`src/rtl/mul_pkg.sv`:
```
// Shared multiplier types: operand width, Booth digit format and recoder FSM states.
// Digit width and counter sizing are derived from WIDTH here.
package mul_pkg;

  localparam int WIDTH = 32;
  localparam int NDIG  = WIDTH / 4;
  // Room for NDIG+1 digits in the unsigned build without the counter wrapping.
  localparam int CNT_W = $clog2(NDIG + 2);

  typedef struct packed {
    logic       sign;
    logic [3:0] mag;
  } booth_digit_t;

  typedef enum logic {
    IDLE = 1'b0,
    RUN  = 1'b1
  } bdg_state_t;

endpackage

```
`src/rtl/booth16_enc.sv`:
```
// Radix-16 Booth encoder: 5-bit group {b3,b2,b1,b0,prev} -> signed digit in -8..+8.
// Purely combinational, so the PP selector can reuse it for checking.
module booth16_enc
  import mul_pkg::*;
(
  input  logic [4:0]   i_group,
  output booth_digit_t o_digit
);

  logic signed [4:0] w_val;
  logic        [4:0] w_abs;

  always_comb begin
    // NOTE: every always_comb output gets a default first so no path leaves it unassigned (no latch).
    w_val   = '0;
    w_abs   = '0;
    o_digit = '0;
    // Sign-extend the nibble and add the previous group's top bit.
    w_val   = $signed({i_group[4], i_group[4:1]}) + $signed({4'b0000, i_group[0]});
    w_abs   = w_val[4] ? 5'(-w_val) : w_val;
    o_digit.sign = w_val[4];
    o_digit.mag  = w_abs[3:0];
  end

endmodule

```
`src/rtl/booth_digit_gen.sv`:
```
// Sequential radix-16 Booth recoder: loads the multiplier, then emits one digit per accept, LSB first.
// Define BOOTH_UNSIGNED_EN to add is_signed; unsigned operands get one extra final digit.
module booth_digit_gen
  import mul_pkg::*;
#(
  parameter int WIDTH = mul_pkg::WIDTH,
  parameter int NDIG  = WIDTH / 4
) (
  input  logic             clk,
  input  logic             rst_n,
  input  logic             start,
`ifdef BOOTH_UNSIGNED_EN
  input  logic             is_signed,
`endif
  input  logic [WIDTH-1:0] din,
  output logic             busy,
  output logic             dig_valid,
  input  logic             dig_ready,
  output logic             dig_sign,
  output logic [3:0]       dig_mag,
  output logic             dig_last,
  output logic             done
);

  localparam int CW = $clog2(NDIG + 2);

  bdg_state_t       r_state;
  logic [WIDTH-1:0] r_sr;
  logic             r_prev;
  logic [CW-1:0]    r_cnt;
  logic             r_done;
  logic             r_ext;

  booth_digit_t     w_digit;
  logic             w_run;
  logic             w_accept;
  logic             w_last;
  logic             w_fill;
  logic             w_load_ext;
  logic [CW-1:0]    w_last_idx;

  booth16_enc u_enc (
    .i_group (({r_sr[3:0], r_prev})),
    .o_digit (w_digit)
  );

`ifdef BOOTH_UNSIGNED_EN
  // Unsigned operands shift in zeros, so the extra digit sees group 0000 plus prev.
  assign w_load_ext = ~is_signed;
  assign w_fill     = r_sr[WIDTH-1] & ~r_ext;
`else
  assign w_load_ext = 1'b0;
  assign w_fill     = r_sr[WIDTH-1];
`endif

  assign w_run      = (r_state == RUN);
  assign w_last_idx = CW'(NDIG - 1) + CW'(r_ext);
  assign w_last     = w_run && (r_cnt == w_last_idx);
  assign w_accept   = w_run && dig_ready;

  assign busy      = w_run;
  assign dig_valid = w_run;
  assign dig_sign  = w_run & w_digit.sign;
  assign dig_mag   = w_run ? w_digit.mag : 4'd0;
  assign dig_last  = w_last;
  assign done      = r_done;

  // NOTE: sequential state uses non-blocking assignments so all registers update from pre-edge values.
  always_ff @(posedge clk or negedge rst_n) begin
    if (!rst_n) begin
      r_state <= IDLE;
      r_sr    <= '0;
      r_prev  <= 1'b0;
      r_cnt   <= '0;
      r_done  <= 1'b0;
      r_ext   <= 1'b0;
    end else begin
      r_done <= 1'b0;
      case (r_state)
        IDLE: begin
          if (start) begin
            r_sr    <= din;
            r_prev  <= 1'b0;
            r_cnt   <= '0;
            r_ext   <= w_load_ext;
            r_state <= RUN;
          end
        end
        RUN: begin
          if (w_accept) begin
            r_prev <= r_sr[3];
            r_sr   <= {{4{w_fill}}, r_sr[WIDTH-1:4]};
            r_cnt  <= r_cnt + CW'(1);
            if (w_last) begin
              r_state <= IDLE;
              r_done  <= 1'b1;
            end
          end
        end
        default: r_state <= IDLE;
      endcase
    end
  end

endmodule
```
`config.mk`:
```
export PLATFORM = ihp-sg13g2
export DESIGN_NAME = booth_digit_gen
export DESIGN_NICKNAME = d
export VERILOG_FILES = /design/src/rtl/mul_pkg.sv /design/src/rtl/booth16_enc.sv /design/src/rtl/booth_digit_gen.sv
export SDC_FILE = /design/constraint.sdc
export NUM_CORES = 1
export LEC_CHECK = 0
export CAP_MARGIN = 10
export CORE_UTILIZATION = 60
export DETAILED_ROUTE_END_ITERATION = 12
export DONT_BUFFER_PORTS = 1
export GPL_ROUTABILITY_DRIVEN = 0
export GPL_TIMING_DRIVEN = 0
export PLACE_DENSITY = 0.79
export SETUP_SLACK_MARGIN = 0.4
export SLEW_MARGIN = 25
export SYNTH_ARGS = -nofsm -noshare
export SYNTH_HDL_FRONTEND = slang
export SYNTH_SLANG_ARGS = --single-unit
```
`constraint.sdc`:
```
create_clock -name clk -period 1 [get_ports clk]
set_clock_uncertainty 0.05 [all_clocks]
set_input_delay 0.2 -clock clk [delete_from_list [all_inputs] [get_ports clk]]
set_output_delay 0.2 -clock clk [all_outputs]
set_load 0.03 [all_outputs]
```
; Yosys cells after proc, flatten, opt, wreduce, memory -nomap -nowiden
; Cells that the tools add are included.
[word_totals]
register_bits = 39
input_bits = 36
[classes]
n_addsub = 3
n_eq_ne = 3
muxes = 18
bitwise = 2
n_reduce_logical = 4
[op_table]
columns = operator, count
row1 = $pmux 32 s2, 1
row2 = $mux 32, 1
row3 = $mux 31, 1
row4 = $mux 4, 4
row5 = $mux 1, 8
row6 = $pmux 4 s2, 1
row7 = $add 4x2->5, 1
row8 = $add 4x1->4 const B, 1
row9 = $eq 4x3->1 const B, 1
row10 = $neg 4->4, 1
row11 = $pmux 1 s2, 2
row12 = $reduce_and 2->1, 2
row13 = $logic_and 1x1->1, 2
row14 = $ne 2x1->1 const B, 1
row15 = $ne 2x2->1 const B, 1
row16 = $and 1x1->1, 1
row17 = $not 1->1, 1

; Logic depth before layout (Yosys ltp)
; Gate-level depths: netlist of the first run.
[logic_depth]
word_depth = 5
ltp_mapped = 6

; By module
; A second synthesis of the first run with hierarchy kept.
[unflattened]
hier_cells = 223
area_unflattened_um2 = 3759.4
[modules_own_cells]
columns = module, instances, cells_each, area_per_inst_um2, seq_area_each_um2
row1 = booth_digit_gen, 1, 209, 3614.2, 1910.6
row2 = booth16_enc, 1, 14, 145.2, 0.0

; Least setup slack after synthesis of the first run
; No wires, ideal clock.
[synth_timing]
path_type = reg-to-output
start = register r_state (netlist: busy)
end = output dig_last
t_arrival_ns = 0.933
path_slack_ns = -0.183
stages_incl_launch_ff = 5
path_cell_list = dfrbpq_1 > buf_8 > inv_2 > buf_1 > nor3_1
[synth_between]
elab_chain_len = 1
[synth_rtl]
columns = item, line
row1 = start: declaration, booth_digit_gen.sv:27  ; bdg_state_t r_state;
row2 = start signal: assignment, booth_digit_gen.sv:71  ; r_state <= IDLE;
row3 = start signal: assignment, booth_digit_gen.sv:86  ; r_state <= RUN;
row4 = start signal: assignment, booth_digit_gen.sv:95  ; r_state <= IDLE;
row5 = $logic_and 1x1->1, booth_digit_gen.sv:58  ; assign w_last = w_run && (r_cnt == w_last_idx);
row6 = end: declaration, booth_digit_gen.sv:21  ; output logic dig_last,
; Every way passes these cells.

; Worst setup path after layout of the first run
[layout_timing]
start = register r_prev
end = output dig_mag[3]
[layout_between]
elab_chain_len = 4
[layout_rtl]
columns = item, line
row1 = start: declaration, booth_digit_gen.sv:29  ; logic r_prev;
row2 = start signal: assignment, booth_digit_gen.sv:91  ; r_prev <= r_sr[3];
row3 = $add 4x2->5 (*), booth16_enc.sv:19  ; w_val = $signed({i_group[4], i_group[4:1]}) + $signed({4'b0000, i_group[0]});
row4 = $neg 4->4, booth16_enc.sv:20  ; w_abs = w_val[4] ? 5'(-w_val) : w_val;
row5 = $mux 4 (*), booth16_enc.sv:20
row6 = $mux 4 (*), booth_digit_gen.sv:64  ; assign dig_mag = w_run ? w_digit.mag : 4'd0;
row7 = end: declaration, booth_digit_gen.sv:20  ; output logic [3:0] dig_mag,
; Mark *: on every way between the ends. The rest lies on a longest branch, timed or not.

==> impl_results.md, run 1 <==
- Row count: 20
- Post-DP HPWL: 5140 um
- Synth top area share: 52.9%
- Antenna Cells: 0
- Height of the chip: 113 um
- Port bufs: 0
- Boundary Pins: 45
- Starting Density: 61.8%
- Fillers: 161
- Drc violations: 0
- Total power: 7.67 mW
- Area of the multi-input gates: 0.00175 sq mm
- Number of global-route vias before repair: 1722
- Comb pwr share: 43.9%
- Flop and latch count out of synthesis: 39
- Total gr overflow: 0
- WP data arrival: 0.95 ns
- Max Freq: 831 MHz
- Share of layout cells above drive strength 1: 40.5%
- Worst-path clk slew: 0.05 ns
- Routed Wire Length: 8910 um
- Total GRT Usage: 8.73%
- Clk root buf: buf_4
- Relative max-transition margin: 90.6%
- Worst skew pair latency: 0.23 ns
- Detail Route Antenna Nets: 0
- Pre-Repair DR Iteration Count: 4
- Final Setup Violations: 39
- Die area: 0.0127 sq mm
- Post-Syn Area: 0.00361 sq mm
- Initial antenna violation count: 0
- First-pass GRT wire length: 11800 um
- PD cells: 1520 mW/mm^2
- Pint: 5.28 mW
- Clock power share: 10.2%
- Seq pwr share: 45.9%
- Synth cell count leaders: a21oi_1, dfrbpq_1, nor2_1
- CTS tree: done
- Yosys top cell by area: dfrbpq_1
- H-tree levels: 3
- Post-route minimum period: 1.20 ns
- Clock buffer count from CTS: 9
- Hold Buf Count CTS: 0
- Core Box Area: 0.00584 sq mm
- Layout area overhead: 39.7%
- DRT iter0 DRCs: 138
- Worst-Margin Slew: 0.235 ns
- Period utilization: 120%
- Switching share of total power: 31.2%
- Tap cells: 0
- Die outline width: 113 um
- Synthesized area per cell: 16.0 sq um
- Clk buf depth: 2
- DR WL/cell: 33.1 um
- Post-synthesis cell count: 225
- Worst hold path class: in -> async
- Leakage Power: 112 nW
- Crit end category: output port
- Area contributors post-synth: dfrbpq_1, a21oi_1, nor2_1
- Syn nets: 261
- DR vias: 1840
- Max Cap Viol: 0
- Nets: 300
- Failing checks: setup timing
- Setup TNS: -4.95 ns
- Worst VDD drop: 16.0 mV
- CP Max Fanout: 8
- Synth cell types: 24
- Status: complete, but fails checks
- Synth Warn #: 1
- CP Launch Type: flip-flop
- Setup Crit Path Kind: reg -> out
- Unrepaired setup endpoints after global routing: yes
- Worst Setup Slack, final: -0.204 ns
- Post-synthesis sequential area ratio: 52.9%
- Synth Flop Type: dfrbpq_1
- Slew Viols, Final: 0
- Largest net degree at the start of global routing: 40
- Post-DR vias/cell: 6.84
- Worst Hold Margin: 0.0145 ns
- Most frequent cell after synthesis: a21oi_1
- Max-fanout violation count: 0
- CP Data Required Time: 0.75 ns
- Clk sinks: 39
- Psw: 2.39 mW
- Final hold viol count: 0
- Fin util: 86.3%
- Sequential cell area: 0.00192 sq mm
## power groups by stage
stage / Combinational (mW) / Clock, mW / Sequential [mW]
after floorplan: 1.68 / 0 / 3.35
after global placement: 1.93 / 0 / 3.41
after detailed placement: 2.06 / 0 / 3.45
after CTS: 2.77 / 0.772 / 3.45
after global routing: 3.61 / 0.851 / 3.58
final: 3.37 / 0.781 / 3.52
## what timing repair did
item | CTS | global route
pin swaps | 5 | 7
setup buffers | 10 | 4
resized for setup | 76 | 53
setup endpoints to repair | 48 | 48
## state kept, by name, indices dropped and copies added (netlist names)
name    cells
busy        1
r_prev      1
r_sr       32
done        1
r_cnt       4
## per-layer routing
| metal | vias to the layer above | GRT usage, % | routed length, um |
|---|---|---|---|
| Metal1 | 876 | - | - |
| Metal2 | 887 | 24.6 | 5130 |
| Metal3 | 73 | 11.9 | 3360 |
| Metal4 | 4 | 0 | 415 |
| Metal5 | - | 0 | 8 |
## worst paths after layout
path	slack, ns	from	depth (start not counted)	endpoint
worst max-delay path	-0.20	r_prev	4	dig_mag[3]
worst min-delay path	0.01	rst_n	0	r_sr[0]
worst max register to register	-0.16	busy	8	r_cnt[2]
worst min register to register	0.26	r_sr[11]	2	r_sr[11]
max in group asynchronous	0.85	rst_n	0	r_sr[22]
min in group clk	0.06	din[31]	1	r_sr[31]
## layout make-up
cell class / instances / area share [%]
Inverter: 4 / 0.684
Sequential cell: 39 / 38.2
Multi-Input combinational cell: 166 / 34.7
Clock inverter: 1 / 0.108
Buffer: 16 / 9.04
Timing Repair Buffer: 28 / 13.9
Clock buffer: 15 / 3.46
## critical path, cell delays in order (launching register included)
cell,delay [ns]
dfrbpq_2,0.24
nand4_1,0.18
nor2_1,0.09
a21oi_1,0.06
nor2_2,0.15
## layout by cell type (no fill, tap or decap)
| cell | n |
|---|---|
| a21o_1 | 1 |
| a21oi_1 | 43 |
| a21oi_2 | 21 |
| a221oi_1 | 1 |
| a22oi_1 | 1 |
| and2_1 | 30 |
| and3_2 | 1 |
| buf_1 | 14 |
| buf_16 | 16 |
| buf_2 | 5 |
| buf_4 | 12 |
| buf_8 | 12 |
| dfrbpq_1 | 32 |
| dfrbpq_2 | 7 |
| inv_1 | 4 |
| inv_8 | 1 |
| mux2_1 | 3 |
| nand2_1 | 4 |
| nand2_2 | 1 |
| nand3_1 | 3 |
| nand4_1 | 2 |
| nor2_1 | 9 |
| nor2_2 | 30 |
| nor2b_1 | 1 |
| nor3_2 | 3 |
| o21ai_1 | 5 |
| or2_1 | 2 |
| xnor2_1 | 3 |
| xor2_1 | 2 |
## stage by stage
stage | worst slack, ns | cells | area, sq um
after floorplan | 0.0685 | 225 | 3690
after global placement | -0.0246 | 225 | 3690
after detailed placement | -0.376 | 239 | 3790
after CTS | -0.228 | 265 | 4660
after global routing | -0.261 | 269 | 5040
final | -0.204 | 269 | 5040
## cells by family after synthesis
family          synth area share [%]
compound gates                  18.4
xor+xnor                        2.01
buf+inv                         5.53
flops                           52.9
mux                             1.51
simple gates                    19.6
(Power assumes the default switching activity.)
==> inputs of run 2 (changes only) <==
--- a/config.mk
+++ b/config.mk
@@ -5,13 +5,13 @@
 export SDC_FILE = /design/constraint.sdc
 export NUM_CORES = 1
 export LEC_CHECK = 0
+export BUFFER_PORTS_ARGS = -buffer_cell sg13g2_buf_2
 export CAP_MARGIN = 10
-export CORE_UTILIZATION = 60
+export CORE_UTILIZATION = 55
 export DETAILED_ROUTE_END_ITERATION = 12
-export DONT_BUFFER_PORTS = 1
 export GPL_ROUTABILITY_DRIVEN = 0
 export GPL_TIMING_DRIVEN = 0
-export PLACE_DENSITY = 0.79
+export PLACE_DENSITY = 0.82
 export SETUP_SLACK_MARGIN = 0.4
 export SLEW_MARGIN = 25
 export SYNTH_ARGS = -nofsm -noshare
==> impl_results.md, run 2 <==
- Synth Warn #: 1 (unchanged)
- Clk sinks: 39 (unchanged)
- Placed insts: 290 (+21%)
- Initial antenna violation count: 0
- Area contributors post-synth: dfrbpq_1, a21oi_1, nor2_1
- Flop and latch count out of synthesis: 39 (unchanged)
- Die outline width: 116 um (+3.1%)
- Synthesized area per cell: 16.0 sq um (unchanged)
- Worst setup endpoint GRT: dig_mag[2]
- Synth cell count leaders: a21oi_1, dfrbpq_1, nor2_1
- Starting Density: 56.4% (-5.4 points)
- Post-Syn Area: 0.00361 sq mm (unchanged)
- Syn nets: 261 (unchanged)
- Halt Stage: global routing (5_1_grt)
- Status: stopped before the end
- Synth cell types: 24 (unchanged)
- Most frequent cell after synthesis: a21oi_1
- Post-synthesis sequential area ratio: 52.9% (unchanged)
- Clk root buf: buf_4
- Worst EP Category: top-level output
- Port bufs: 44 (+44)
- Clock buffer count from CTS: 9 (unchanged)
- Synth Flop Type: dfrbpq_1
- Row count: 21 (+5.0%)
- H-tree levels: 3 (unchanged)
- Post-DP HPWL: 5670 um (+10%)
- Largest net degree at the start of global routing: 9
- Boundary Pins: 45 (unchanged)
- Synth top area share: 52.9% (unchanged)
- Area post-placement: 0.00424 sq mm (+12%)
- Post-synthesis cell count: 225 (unchanged)
- Clk buf depth: 2 (unchanged)
- Height of the chip: 116 um (+3.1%)
- Hold Buf Count CTS: 0 (unchanged)
- Run Error: [ERROR DPL-0033] detailed placement checks failed during check placement.
- Yosys top cell by area: dfrbpq_1
run 2: cell counts after synthesis:
No cell type changed its count.
run 2: logic make-up after synthesis:
| group | Yosys count | share of synthesized area (%) |
|---|---|---|
| AND/OR/NAND/NOR | 86 | 19.6 |
| XOR/XNOR | 5 | 2.01 |
| buffers and inverters | 20 | 5.53 |
| multiplexers | 3 | 1.51 |
| AO/OA/AOI/OAI | 72 | 18.4 |
| flip-flops | 39 | 52.9 |
run 2: metrics by stage:
stage	worst slack (ns)	TNS [ns]
floorplan	0.0685	0
global placement	-0.0315	-0.0315
detailed placement	-0.287	-9.28
CTS	-0.173	-3.47
run 2: repair_timing:
action / CTS
setup buffers: 25
setup endpoints to repair: 76
resized for setup: 169
pin swaps: 27
==> inputs of run 3 (changes only) <==
--- a/config.mk
+++ b/config.mk
@@ -7,12 +7,11 @@
 export LEC_CHECK = 0
 export BUFFER_PORTS_ARGS = -buffer_cell sg13g2_buf_2
 export CAP_MARGIN = 10
-export CORE_UTILIZATION = 55
+export CORE_UTILIZATION = 40
 export DETAILED_ROUTE_END_ITERATION = 12
 export GPL_ROUTABILITY_DRIVEN = 0
 export GPL_TIMING_DRIVEN = 0
-export PLACE_DENSITY = 0.82
-export SETUP_SLACK_MARGIN = 0.4
+export PLACE_DENSITY_LB_ADDON = 0.15
 export SLEW_MARGIN = 25
 export SYNTH_ARGS = -nofsm -noshare
 export SYNTH_HDL_FRONTEND = slang
==> impl_results.md, run 3 (synthesized netlist as in run 1, its figures left out) <==
- Max reg flops: 32
- Boundary Pins: 45 (unchanged)
- Clk sinks: 39 (unchanged)
- Detail Route Antenna Nets: 0
- Largest net degree at the start of global routing: 9
- Unrepaired setup endpoints after global routing: yes
- Min-Delay Endpoint: r_sr[31]
- Share of layout cells above drive strength 1: 45.9%
- Worst Hold Margin: 0.119 ns
- WL Metal2: 5060 um
- Max Freq: 829 MHz
- Final Setup Violations: 38
- Area post-placement: 0.00416 sq mm (-2.0%)
- CP Max Fanout: 6
- Most frequent cells in the layout: buf_2, a21oi_1, buf_1
- Leakage Power: 247 nW
- Number of global-route vias before repair: 2000
- DR WL/cell: 26.4 um
- DR vias: 1910
- Worst hold path class: in -> reg
- Slew Viols, Final: 0
- Final hold viol count: 0
- H-tree levels: 3 (unchanged)
- Post-DR vias/cell: 5.81
- Antenna Cells: 0
- Period utilization: 121%
- Worst skew pair latency: 0.23 ns
- Max-fanout violation count: 0
- Die outline width: 130 um (+12%)
- Critical R2R Launch: busy
- Die area: 0.0169 sq mm
- Hold Buf Count CTS: 0 (unchanged)
- Tap cells: 0
- Worst R2R Setup Slack: -0.08 ns
- Largest regs: r_sr: 32 flops, r_cnt: 4 flops
- Height of the chip: 130 um (+12%)
- DRT iter0 DRCs: 79
- Reg-to-Reg End: r_sr[4]
- WP data arrival: 0.96 ns
- Metal4 wire length: 166 um
- Row count: 24 (+14%)
- Post-route minimum period: 1.21 ns
- Final instance area: 0.00545 sq mm
- FF-to-FF path depth: 8
- CP Data Required Time: 0.75 ns
- Max Cap Viol: 0
- CTS tree: done
- Core Box Area: 0.00858 sq mm
- Clk buf depth: 2 (unchanged)
- Drc violations: 0
- Worst hold stages: 2
- Routed Wire Length: 8670 um
- Clk root buf: buf_4
- Starting Density: 42.1% (-14 points)
- Layout area overhead: 51.1%
- CP Launch Type: flip-flop
- Initial antenna violation count: 0
- Worst VDD drop: 10.1 mV
- Worst Setup Slack, final: -0.206 ns
- Crit end category: output port
- Post-DP HPWL: 5740 um (+1.3%)
- Setup TNS: -2.57 ns
- Failing checks: setup timing
- Metal3 routed WL: 3430 um
- Status: complete, but fails checks
- Worst-path clk slew: 0.05 ns
- Pre-Repair DR Iteration Count: 4
- Commonest non-fill, non-tap cell in the layout: buf_2
- Top sig layer: Metal5
- Total GRT Usage: 6.87%
- Placed insts: 289 (-0.34%)
- Relative max-transition margin: 90.2%
- Setup Crit Path Kind: reg -> out
- PD cells: 1420 mW/mm^2
- Register with the most flip-flops: r_sr
- Fin util: 63.6%
- First-pass GRT wire length: 12900 um
- Non-filler cells, final: 329
- Worst-Margin Slew: 0.245 ns
- Port bufs: 44 (unchanged)
- Total gr overflow: 0
- Nets: 366
- Clock buffer count from CTS: 9 (unchanged)
- Hold_sp: din[31]
run 3: worst max-delay path: stages (launching register included):
cell,delay [ns]
dfrbpq_2,0.21
o21ai_1,0.13
nand2_1,0.10
xnor2_1,0.11
nor2_1,0.06
buf_2,0.12
run 3: per-layer routing:
| layer | vias to the layer above | track usage (%) |
|---|---|---|
| Metal5 | - | 0 |
| Metal4 | 4 | 0 |
| Metal3 | 36 | 9.94 |
| Metal2 | 873 | 18.7 |
| Metal1 | 997 | - |
run 3: area by class of cell:
type	count	area (sq um)
clock inverter	1	5.44
inverter	4	34.5
timing repair buffer	95	1230
fill	437	3130
sequential	39	1930
buffer	15	386
clock buffer	9	131
multi-input combinational	166	1740
run 3: where the power goes:
part | switching (mW) | internal [mW]
clock | 0.376 | 0.333
combinational | 1.67 | 1.99
sequential | 0.308 | 3.09
total | 2.36 | 5.41
run 3: through the flow:
step	total power, mW	setup slack (ns)
after floorplan	4.89	-0.0735
after global routing	8.16	-0.265
after global placement	5.46	-0.0482
after detailed placement	5.59	-0.312
after CTS	7.18	-0.175
final	7.77	-0.206
run 3: what timing repair did:
item / 4_1_cts / 5_1_grt
gates resized for setup: 95 / 51
pin swaps: 9 / 14
endpoints found under the setup margin: 38 / 36
setup buffers: 17 / 16
gates cloned: 0 / 0
hold endpoints to repair: 0 / 0
run 3: worst max-delay path by stage:
stage                       start         end  cells past startpoint
after floorplan              busy  dig_mag[0]                      4
after global placement       busy    dig_last                      5
after detailed placement     busy    r_sr[28]                      8
after CTS                 r_sr[0]  dig_mag[2]                      5
after global routing       r_prev  dig_mag[1]                      5
final                      r_prev  dig_mag[1]                      5
==> inputs of run 4 (changes only) <==
--- a/config.mk
+++ b/config.mk
@@ -6,11 +6,13 @@
 export NUM_CORES = 1
 export LEC_CHECK = 0
 export BUFFER_PORTS_ARGS = -buffer_cell sg13g2_buf_2
-export CAP_MARGIN = 10
-export CORE_UTILIZATION = 40
+export CAP_MARGIN = 15
+export CORE_AREA = 18 18 109 112
 export DETAILED_ROUTE_END_ITERATION = 12
+export DIE_AREA = 0 0 127 130
 export GPL_ROUTABILITY_DRIVEN = 0
 export GPL_TIMING_DRIVEN = 0
+export MAX_ROUTING_LAYER = Metal4
 export PLACE_DENSITY_LB_ADDON = 0.15
 export SLEW_MARGIN = 25
 export SYNTH_ARGS = -nofsm -noshare
==> impl_results.md, run 4 (synthesized netlist as in run 1, its figures left out) <==
- Status: complete, but fails checks
- Failing checks: setup timing
- Worst-path clk slew: 0.04 ns (about the same)
- Post-route minimum period: 1.20 ns (-0.00188 ns)
- Setup Crit Path Kind: reg -> out
- Seq pwr share: 45.9% (+2.2 points)
- Starting Density: 43.8% (+1.8 points)
- Antenna Cells: 0 (unchanged)
- Commonest non-fill, non-tap cell in the layout: a21oi_1
- Final hold viol count: 0 (unchanged)
- Pint: 5.27 mW (-2.7%)
- DR WL/cell: 25.4 um (-3.5%)
- Initial antenna violation count: 0 (unchanged)
- Max Freq: 830 MHz (+0.16%)
- First-pass GRT wire length: 12500 um (-3.3%)
- Relative max-transition margin: 90.3% (+0.12 points)
- Routed Wire Length: 8060 um (-7.0%)
- Row count: 24 (unchanged)
- Clock power share: 9.3% (+0.2 points)
- Number of global-route vias before repair: 1964 (-1.8%)
- Crit end category: output port
- Switching share of total power: 28.9% (-1.4 points)
- Max Cap Viol: 0 (unchanged)
- DR vias: 1813 (-5.1%)
- Post-DR vias/cell: 5.72 (-1.5%)
- Worst Setup Slack, final: -0.204 ns (+0.00188 ns)
- Drc violations: 0 (unchanged)
- Clk root buf: buf_4
- Leakage Power: 236 nW (-4.3%)
- Tap cells: 0 (unchanged)
- Fin util: 63.1% (-0.44 points)
- Area post-placement: 0.00416 sq mm (unchanged)
- Worst-Margin Slew: 0.242 ns (-0.00289 ns)
- Clk sinks: 39 (unchanged)
- Largest net degree at the start of global routing: 9 (unchanged)
- H-tree levels: 3 (unchanged)
- Final Setup Violations: 9 (-76%)
- Final instance area: 0.00519 sq mm (-4.7%)
- Die area: 0.0165 sq mm (-2.3%)
- Post-DP HPWL: 5670 um (-1.4%)
- Most frequent cells in the layout: a21oi_1, buf_2, dfrbpq_1
- Metal3 routed WL: 3230 um (-5.8%)
- Max-fanout violation count: 0 (unchanged)
- Slew Viols, Final: 0 (unchanged)
- Worst hold path class: in -> reg
- Height of the chip: 130 um (about the same)
- Share of layout cells above drive strength 1: 40.4% (-5.5 points)
- WP data arrival: 0.95 ns (about the same)
- Clk buf depth: 2 (unchanged)
- Die outline width: 127 um (-2.3%)
- Setup TNS: -0.824 ns (+1.74 ns)
- Unrepaired setup endpoints after global routing: yes
- Total gr overflow: 0 (unchanged)
- Core Box Area: 0.00823 sq mm (-4.1%)
- PD cells: 1430 mW/mm^2 (+0.17%)
- Register with the most flip-flops: r_sr
- Max reg flops: 32 (unchanged)
- Comb pwr share: 44.8% (-2.4 points)
- Clock buffer count from CTS: 9 (unchanged)
- Metal4 wire length: 171 um (+3.0%)
- Worst skew pair latency: 0.23 ns (about the same)
- Boundary Pins: 45 (unchanged)
- CP Launch Type: flip-flop
- Detail Route Antenna Nets: 0 (unchanged)
- Total GRT Usage: 9.47% (+2.6 points)
- Largest regs: r_sr: 32 flops, r_cnt: 4 flops
- Port bufs: 44 (unchanged)
- CP Max Fanout: 6 (unchanged)
- Worst VDD drop: 8.12 mV (-20%)
- Period utilization: 120% (-0.19 points)
- CTS tree: done
- DRT iter0 DRCs: 74 (-6.3%)
- WL Metal2: 4660 um (-7.9%)
- Psw: 2.15 mW (-8.9%)
- Layout area overhead: 43.9%
- Nets: 354 (-3.3%)
- Pre-Repair DR Iteration Count: 4 (unchanged)
- Dpl ws: -0.299 ns (+0.0129 ns)
- Fillers: 421 (-3.7%)
- Total power: 7.41 mW (-4.6%)
- CP Data Required Time: 0.75 ns (about the same)
-- run 4: power by group through the flow --
stage / logic, mW / clock network, mW / registers (mW)
floorplan: 1.57 / 0 / 3.32
global placement: 2.08 / 0 / 3.37
detailed placement: 2.19 / 0 / 3.38
CTS: 3.00 / 0.702 / 3.39
global route: 3.62 / 0.762 / 3.47
finish: 3.32 / 0.686 / 3.40
-- run 4: critical path: stages, from the launching register on --
cell	delay [ns]
dfrbpq_2	0.21
or2_1	0.13
a22oi_1	0.10
xor2_1	0.13
nor2_1	0.05
buf_2	0.11
-- run 4: worst paths after layout --
check | from | end | slack, ns | cells after the start
setup / recovery | r_sr[0] | dig_mag[2] | -0.20 | 5
hold / removal | din[31] | r_sr[31] | 0.12 | 2
setup reg to reg | busy | r_sr[5] | -0.03 | 7
hold reg to reg | r_sr[26] | r_sr[26] | 0.25 | 2
max in group asynchronous | rst_n | done | 0.08 | 4
min in group asynchronous | rst_n | r_sr[4] | 0.24 | 2
-- run 4: cell type report --
type	count	area, sq um	area share, %
clock inverters	1	5.44	0.105
clock buffers	9	131	2.51
repair buffers	83	1050	20.2
multi-input cells	166	1650	31.7
inverters	4	34.5	0.664
flip-flops and latches	39	1930	37.1
plain buffers	15	403	7.75
-- run 4: repair_timing --
action,CTS,global route
setup endpoints to repair,38,37
resized for setup,89,32
setup buffers,14,7
pin swaps,2,7
hold buffers,0,0
-- run 4: through the flow --
step                      hold WS (ns)  cells
final                            0.115    317
after detailed placement         0.242    289
after floorplan                  0.230    225
after global placement           0.239    269
after CTS                        0.110    312
after global routing            0.0962    317
-- run 4: metal layers --
layer	track usage, %	share of wire (%)
Metal2	17.7	58
Metal3	10.2	40
Metal4	0.279	2.1
Metal5	-	0
